## src/rtl/audio_pkg.sv

```systemverilog
// Shared constants for the audio PWM output path:
// envelope state encoding and the envelope ceiling.
package audio_pkg;

   localparam logic [1:0] ST_IDLE    = 2'd0;
   localparam logic [1:0] ST_ATTACK  = 2'd1;
   localparam logic [1:0] ST_SUSTAIN = 2'd2;
   localparam logic [1:0] ST_RELEASE = 2'd3;

   localparam logic [3:0] ENV_MAX = 4'd15;

endpackage

```

## src/rtl/audio_pwm_env_gen.sv

```systemverilog
// env_gen: note envelope (ATTACK/SUSTAIN/RELEASE) and step timer.
// Optional feature macro: AUDIO_ENV_EN. Without it the level is a
// registered 0/15 gate that follows note_on.
// Ports: clk_s, rst (async, high), note_on -> env_level[3:0], busy.
module env_gen
   import audio_pkg::*;
#(
   parameter int unsigned ENV_STEP_DIV = 50000
) (
   input  logic       clk_s,
   input  logic       rst,
   input  logic       note_on,
   output logic [3:0] env_level,
   output logic       busy
);

   logic [3:0] level;

`ifdef AUDIO_ENV_EN

   logic [1:0]  state;
   logic [1:0]  state_nx;
   logic [3:0]  level_nx;
   logic [15:0] step_cnt;
   logic        tick;

   assign tick = (step_cnt == 16'(ENV_STEP_DIV - 1));

   always_comb begin
      state_nx = state;
      level_nx = level;
      case (state)
         ST_IDLE: begin
            if (note_on)
               state_nx = ST_ATTACK;
         end
         ST_ATTACK: begin
            if (!note_on) begin
               state_nx = ST_RELEASE;
            end else if (tick) begin
               // saturate at the ceiling and settle in SUSTAIN
               if (level >= ENV_MAX - 4'd1) begin
                  level_nx = ENV_MAX;
                  state_nx = ST_SUSTAIN;
               end else begin
                  level_nx = level + 4'd1;
               end
            end
         end
         ST_SUSTAIN: begin
            level_nx = ENV_MAX;
            if (!note_on)
               state_nx = ST_RELEASE;
         end
         default: begin
            if (note_on) begin
               state_nx = ST_ATTACK;
            end else if (tick) begin
               // floor at zero and fall back to IDLE
               if (level <= 4'd1) begin
                  level_nx = '0;
                  state_nx = ST_IDLE;
               end else begin
                  level_nx = level - 4'd1;
               end
            end
         end
      endcase
   end

   always_ff @(posedge clk_s or posedge rst) begin
      if (rst) begin
         state <= ST_IDLE;
         level <= '0;
      end else begin
         state <= state_nx;
         level <= level_nx;
      end
   end

   // restart the step interval on every state change so the first
   // step always lands a full interval after the transition
   always_ff @(posedge clk_s or posedge rst) begin
      if (rst)
         step_cnt <= '0;
      else if (state_nx != state || state == ST_IDLE || tick)
         step_cnt <= '0;
      else
         step_cnt <= step_cnt + 16'd1;
   end

   assign busy = (state != ST_IDLE);

`else

   logic busy_q;
   logic unused_div;

   assign unused_div = ^ENV_STEP_DIV;

   always_ff @(posedge clk_s or posedge rst) begin
      if (rst) begin
         level  <= '0;
         busy_q <= 1'b0;
      end else begin
         level  <= note_on ? ENV_MAX : 4'd0;
         busy_q <= note_on;
      end
   end

   assign busy = busy_q;

`endif

   assign env_level = level;

endmodule

```

## src/rtl/audio_pwm_out.sv

```systemverilog
// Audio PWM output: frame counter, per-frame duty = sample * envelope,
// registered PWM compare. Envelope in env_gen (macro AUDIO_ENV_EN).
// Ports: clk50Mghz, rst (async, high), sample[3:0], note_on ->
//        pwm_out, env_level[3:0], busy.
module audio_pwm_out
   import audio_pkg::*;
#(
   parameter int unsigned PWM_BITS     = 8,
   parameter int unsigned ENV_STEP_DIV = 50000
) (
   input  logic       clk50Mghz,
   input  logic       rst,
   input  logic [3:0] sample,
   input  logic       note_on,
   output logic       pwm_out,
   output logic [3:0] env_level,
   output logic       busy
);

   localparam int unsigned CW = (PWM_BITS > 8) ? PWM_BITS : 8;

   logic [PWM_BITS-1:0] frame_cnt;
   logic [7:0]          duty;
   logic [7:0]          product;
   logic                wrap;

   assign wrap    = &frame_cnt;
   assign product = {4'd0, sample} * {4'd0, env_level};

   env_gen #(
      .ENV_STEP_DIV (ENV_STEP_DIV)
   ) u_env (
      .clk_s     (clk50Mghz),
      .rst       (rst),
      .note_on   (note_on),
      .env_level (env_level),
      .busy      (busy)
   );

   // duty only changes on the edge that wraps the counter to 0,
   // so each frame plays one consistent duty
   always_ff @(posedge clk50Mghz or posedge rst) begin
      if (rst) begin
         frame_cnt <= '0;
         duty      <= '0;
         pwm_out   <= 1'b0;
      end else begin
         frame_cnt <= frame_cnt + 1'b1;
         if (wrap)
            duty <= product;
         pwm_out <= CW'(frame_cnt) < CW'(duty);
      end
   end

endmodule

```

## config.mk

```make
export PLATFORM = asap7
export DESIGN_NAME = audio_pwm_out
export DESIGN_NICKNAME = d
export VERILOG_FILES = /design/src/rtl/audio_pkg.sv /design/src/rtl/audio_pwm_env_gen.sv /design/src/rtl/audio_pwm_out.sv
export SDC_FILE = /design/constraint.sdc
export NUM_CORES = 1
export LEC_CHECK = 0
export BUFFER_PORTS_ARGS = -buffer_cell BUFx2_ASAP7_75t_R
export CORE_MARGIN = 0.5
export CORE_UTILIZATION = 61
export CORNER = BC
export CTS_BUF_LIST = BUFx16f_ASAP7_75t_R
export DETAILED_ROUTE_END_ITERATION = 16
export GPL_TIMING_DRIVEN = 0
export PLACE_DENSITY = 0.84
export SKIP_LAST_GASP = 1
export SLEW_MARGIN = 10
export SYNTH_ARGS = -nofsm -noshare
export SYNTH_HDL_FRONTEND = slang
export SYNTH_SLANG_ARGS = --single-unit
```

## constraint.sdc

```tcl
# times in ps, capacitances in fF
create_clock -name clk50Mghz -period 322 [get_ports clk50Mghz]
set_input_delay 0 -clock clk50Mghz [delete_from_list [all_inputs] [get_ports clk50Mghz]]
set_output_delay 0 -clock clk50Mghz [all_outputs]
set_load 0.5 [all_outputs]
```

After elaboration in Yosys (flattened, before gate mapping)
Index checks and enable logic that the tools add are counted.

Multiplexer cells: 1. $mul: 1. $lt $le $gt $ge: 1. Add/sub/neg operators: 1. Divide/modulo/power cells: 0. Bitwise logic cells: 0. Equality and inequality tests: 0. Reductions and logical operators: 1. Shift operators: 0.

Operator list (number): 8-bit by 1-bit adder with 8-bit output (second input constant) (1); 8-bit less-than comparator (1); 4-bit by 4-bit multiplier with 8-bit output (1); 8-bit AND reduction (1); 4-bit 2-to-1 mux (1).

Latch bits: 0. Memories: 0. Bits in writable memories: 0. Register bits after elaboration: 22. Output and inout port bits: 6. Word-level logic and storage cells: 10. Bits in read-only memories: 0.

Logic depth before layout (Yosys ltp)
Word-level depth: 1. Mapped depth: 6. Gate-level depth less buffers: 4.

Modules after synthesis
Synthesis repeated with hierarchy kept, for this count alone.

Cells, all modules: 159. Area, all modules: 21.506 µm².

Modules (own cells, without submodules): audio_pwm_out (instances 1, sequential area each 6.444 µm², cells each 151, area an instance 20.645 µm²); env_gen (instances 1, sequential area each 0.379 µm², cells each 8, area an instance 0.860 µm²).

Worst setup path after synthesis
No wires, ideal clock.

Path type: register to register. Start point: register frame_cnt[0]. End point: register duty[7]. Arrival time: 182.4 ps. Setup slack: 124.9 ps. Stages on the path, launching flop included: 7. Path buffers: 2. Path through: DFFASRHQNx1 > OR5x1 > OR4x1 > BUFx6f > BUFx12f > NAND2x1 > OA21x2.

Cells in the longest elaborated chain, start to end: 1.

RTL lines: from (decl) (RTL line audio_pwm_out.sv:22) `logic [PWM_BITS-1:0] frame_cnt;`; from (signal assigned) (RTL line audio_pwm_out.sv:48) `frame_cnt <= frame_cnt + 1'b1;`; 8-bit AND reduction (RTL line audio_pwm_out.sv:27) `assign wrap = &frame_cnt;`; to (signal assigned) (RTL line audio_pwm_out.sv:50) `duty <= product;`; to (decl) (RTL line audio_pwm_out.sv:23) `logic [7:0] duty;`.

Every way passes these cells. A chain may end at the register's enable or synchronous reset.

Worst setup path after layout
Start point: register frame_cnt[1]. End point: register duty[7].

The elaborated chain is that of the path after synthesis.

==> results_dict.tcl <==
set metrics [dict create \
    status "completed" \
    dp.final_hpwl_microns 163.4 \
    via_per_inst 5.608 \
    ios 13 \
    finalMaxSlewViolations 0 \
    yosysSeqAreaShare 0.4689 \
    rr_endpoint "duty[7]" \
    finalSetupViolCount 0 \
    reg2reg_depth 6 \
    initial_core_util 0.6596 \
    relSlewSlack 0.6676 \
    pwr-share-seq 0.287 \
    critPathMaxFanout 10 \
    final.setup.tns_ps 0 \
    die_x_microns 5.884 \
    hold_viol 0 \
    cts_buffers 3 \
    vias 931 \
    m4_usage 0.02448 \
    n_antenna_cell 0 \
    dr_wl_m4_microns 17 \
    fmax_mhz 4789 \
    cts.repair.resized 0 \
    clock-sinks 18 \
    cp_slowest_stage_delay_ps 55 \
    drt_iter0_markers 41 \
    p_comb_frac 0.096 \
    clockBufferDepth 2 \
    wl_per_cell_microns 1.307 \
    yosysUniqueCellTypes 28 \
    synth_top_area_frac 0.4689 \
    clock_skew_ps 1.289 \
    cts.clk_slew.worst_paths_ps 8 \
    p_leak_nw 9.869 \
    power_density_nw_per_um2 10500 \
    rsz0062_at_grt "false" \
    fin_crit_sh 0.6484 \
    wl_m3_microns 116 \
    switchingPower_w 0.00004447 \
    drv_cap 0 \
    worstSkewPairLatency_ps 28 \
    hold_path_class "input port to flip-flop" \
    wl_m2_microns 75 \
    slowest_stage "DFFASRHQNx1" \
    post-cts-setup-buffers 0 \
    gr-usage-m2 0.1752 \
    first_global_vias 911 \
    fillers 96 \
    grt.m3_usage 0.1863 \
    first_pass_iters 2 \
    core_sq_um 22.06 \
    ys_warn_count 1 \
    yosys.area.top_type "DFFASRHQNx1" \
    syn_avg_cell_area_sq_um 0.1548 \
    crit_path_end_kind "flip-flop" \
    rr_startpoint "frame_cnt[1]" \
    rows 17 \
    wirelength_microns 217 \
    crit_required_ps 337 \
    crit_chain "OR5x1, OR4x1, BUFx6f, BUFx12f, NAND2x1, OA21x2" \
    synth_cells 94 \
    holdPathStages 3 \
    fin_nets 140 \
    dieArea_sq_um 34.62 \
    overflow 0 \
    dpl_cell_area_sq_um 17.16 \
    p_int_w 0.0001502 \
    grt.total_usage 0.08750 \
    arrival_ps 224 \
    worstMarginPinSlew_ps 106.4 \
    synthesis.area_sq_um 14.55 \
    drive_above_1_share 0.4015 \
    antenna_left 0 \
    critPathTopFamily "simple AND/OR/NAND/NOR gates" \
    grt_max_degree 19 \
    cp.buffers_inverters 2 \
    area_delta_synth_final_pct 27.45 \
    min-delay-start "sample[3]" \
    netlist_top_cells_area "DFFASRHQNx1 (47%), XOR2x2 (6.6%), OA21x2 (4.2%)" \
    r2r_slack_ps 113 \
    power.ir.vdd_worst_v 0.006413 \
    drc_errors 0 \
    fin_area_sq_um 18.55 \
    htree_levels 1 \
    portBuffers 12 \
    min_period_ps 208.8 \
    cts_tree "done" \
    critPathLaunchType "flip-flop" \
    place_congestion 0.4847 \
    whs_endpoint "duty[7]" \
    worstSetupPathType "flip-flop to flip-flop" \
    synth.ff_latch_count 18 \
    clockPowerShare 0.617 \
    grt_pass1_wl_microns 373 \
    clockRootBuffer "BUFx16f" \
    die_y_microns 5.884 \
    switching_share 0.2284 \
    grt-busiest-layer "M3" \
]
-- power groups by stage --
stage | sequential, W | clock, W | combinational, W
global route | 0.0000559 | 0.000123 | 0.0000197
finish | 0.0000559 | 0.000120 | 0.0000187
global placement | 0.0000567 | 0 | 0.0000170
CTS | 0.0000559 | 0.000121 | 0.0000186
floorplan | 0.0000566 | 0 | 0.0000120
detailed placement | 0.0000567 | 0 | 0.0000173
-- tightest hold or removal path, cell delays in order --
cell	delay, ps
BUFx2	14
AND3x1	12
OA21x2	15
-- how the worst max path moves through the flow --
stage | slack [ps] | depth (start not counted) | from | to
2_1_floorplan | 125 | 6 | frame_cnt[0] | duty[7]
3_3_place_gp | 117 | 6 | frame_cnt[0] | duty[7]
3_5_place_dp | 116 | 6 | frame_cnt[1] | duty[7]
4_1_cts | 114 | 6 | frame_cnt[0] | duty[7]
5_1_grt | 107 | 6 | frame_cnt[0] | duty[7]
6_report | 113 | 6 | frame_cnt[1] | duty[7]
-- cells in the final DEF, fill, tap and decap left out, drive strengths merged --
cell       Yosys  routed
OR3            4       4
DFFASRHQN     18      18
NAND2          6       6
OR4            1       1
XOR2           6       6
AO221          2       2
BUF            6      26
AND3           2       2
MAJ            1       1
INV           13      14
OR5            1       1
OR2            3       3
AOI21          2       2
TIEHI          1      18
OAI21          3       3
AOI22          1       1
AND2           3       3
NOR3           2       2
OA22           1       1
AO21           3       3
NOR2           2       2
OA211          2       2
AO22           2       2
OA21           6       6
XNOR2          3       3
-- area by class of cell --
| cell class | instances | area, sq um | share of cell area |
|---|---|---|---|
| multi-input cells | 56 | 6.415 | 0.3459 |
| clock inverters | 1 | 0.05832 | 0.003145 |
| plain buffers | 6 | 0.6998 | 0.03774 |
| clock buffers | 3 | 0.9623 | 0.05189 |
| tie cells | 18 | 0.7873 | 0.04245 |
| well taps | 34 | 0.9914 | 0.05346 |
| flip-flops and latches | 18 | 6.823 | 0.3679 |
| repair buffers | 17 | 1.239 | 0.06682 |
| inverters | 13 | 0.5686 | 0.03066 |
-- synth_stat cells --
cell type and n:
AO22x2 1, OA211x2 2, AO221x1 2, BUFx12f 1, DFFASRHQNx1 18, OR2x2 3
AND3x1 2, OA21x2 6, XNOR2x2 3, NAND2x1 6, AND2x2 3, BUFx6f 1
NOR2x1 2, AO21x1 3, AOI21x1 2, OR3x1 4, NOR3x1 2, OA22x2 1
OAI21x1 3, MAJx2 1, INVx1 13, XOR2x2 6, OR5x1 1, OR4x1 1
AO22x1 1, BUFx2 4, TIEHIx1 1, AOI22x1 1
-- registers in the layout, summed over array words and instances, names as in the netlist --
name and count:
pwm_out 1, duty 8, frame_cnt 8, u_env.env_level 1
-- kinds of logic (layout without fill, tap and decap cells) --
kind of cell	after synthesis	after routing	share of synthesized area
compound gates	22	22	0.1754
xor+xnor	9	9	0.09920
fa+ha+maj	1	1	0.009018
buf+inv	19	40	0.08717
flops	18	18	0.4689
other cells	1	18	0.003006
simple gates	24	24	0.1573
-- through the flow --
| stage | total power, W | hold WS, ps | instances | setup slack, ps | util |
|---|---|---|---|---|---|
| final | 0.0001947 | 1.639 | 166 | 113.2 | 0.8407 |
| after global routing | 0.0001988 | 3.142 | 166 | 107.1 | 0.8407 |
| after global placement | 0.00007368 | 1.032 | 157 | 116.9 | 0.7779 |
| after CTS | 0.0001952 | 1.483 | 166 | 114.2 | 0.8407 |
| after detailed placement | 0.00007397 | 1.108 | 157 | 116.2 | 0.7779 |
| after floorplan | 0.00006863 | -9.972 | 111 | 124.9 | - |
-- routing by layer --
metal | share of wire | vias up
M5 | 0.037 | 0
M6 | 0 | 0
M1 | - | 365
M3 | 0.53 | 48
M7 | 0 | -
M2 | 0.35 | 509
M4 | 0.078 | 9
-- repair_timing --
| action | 4_1_cts | 5_1_grt |
|---|---|---|
| endpoints found under the setup margin | 0 | 0 |
| hold buffers | 5 | 0 |
| endpoints found under the hold margin | 20 | 0 |
(Power assumes the default switching activity.)
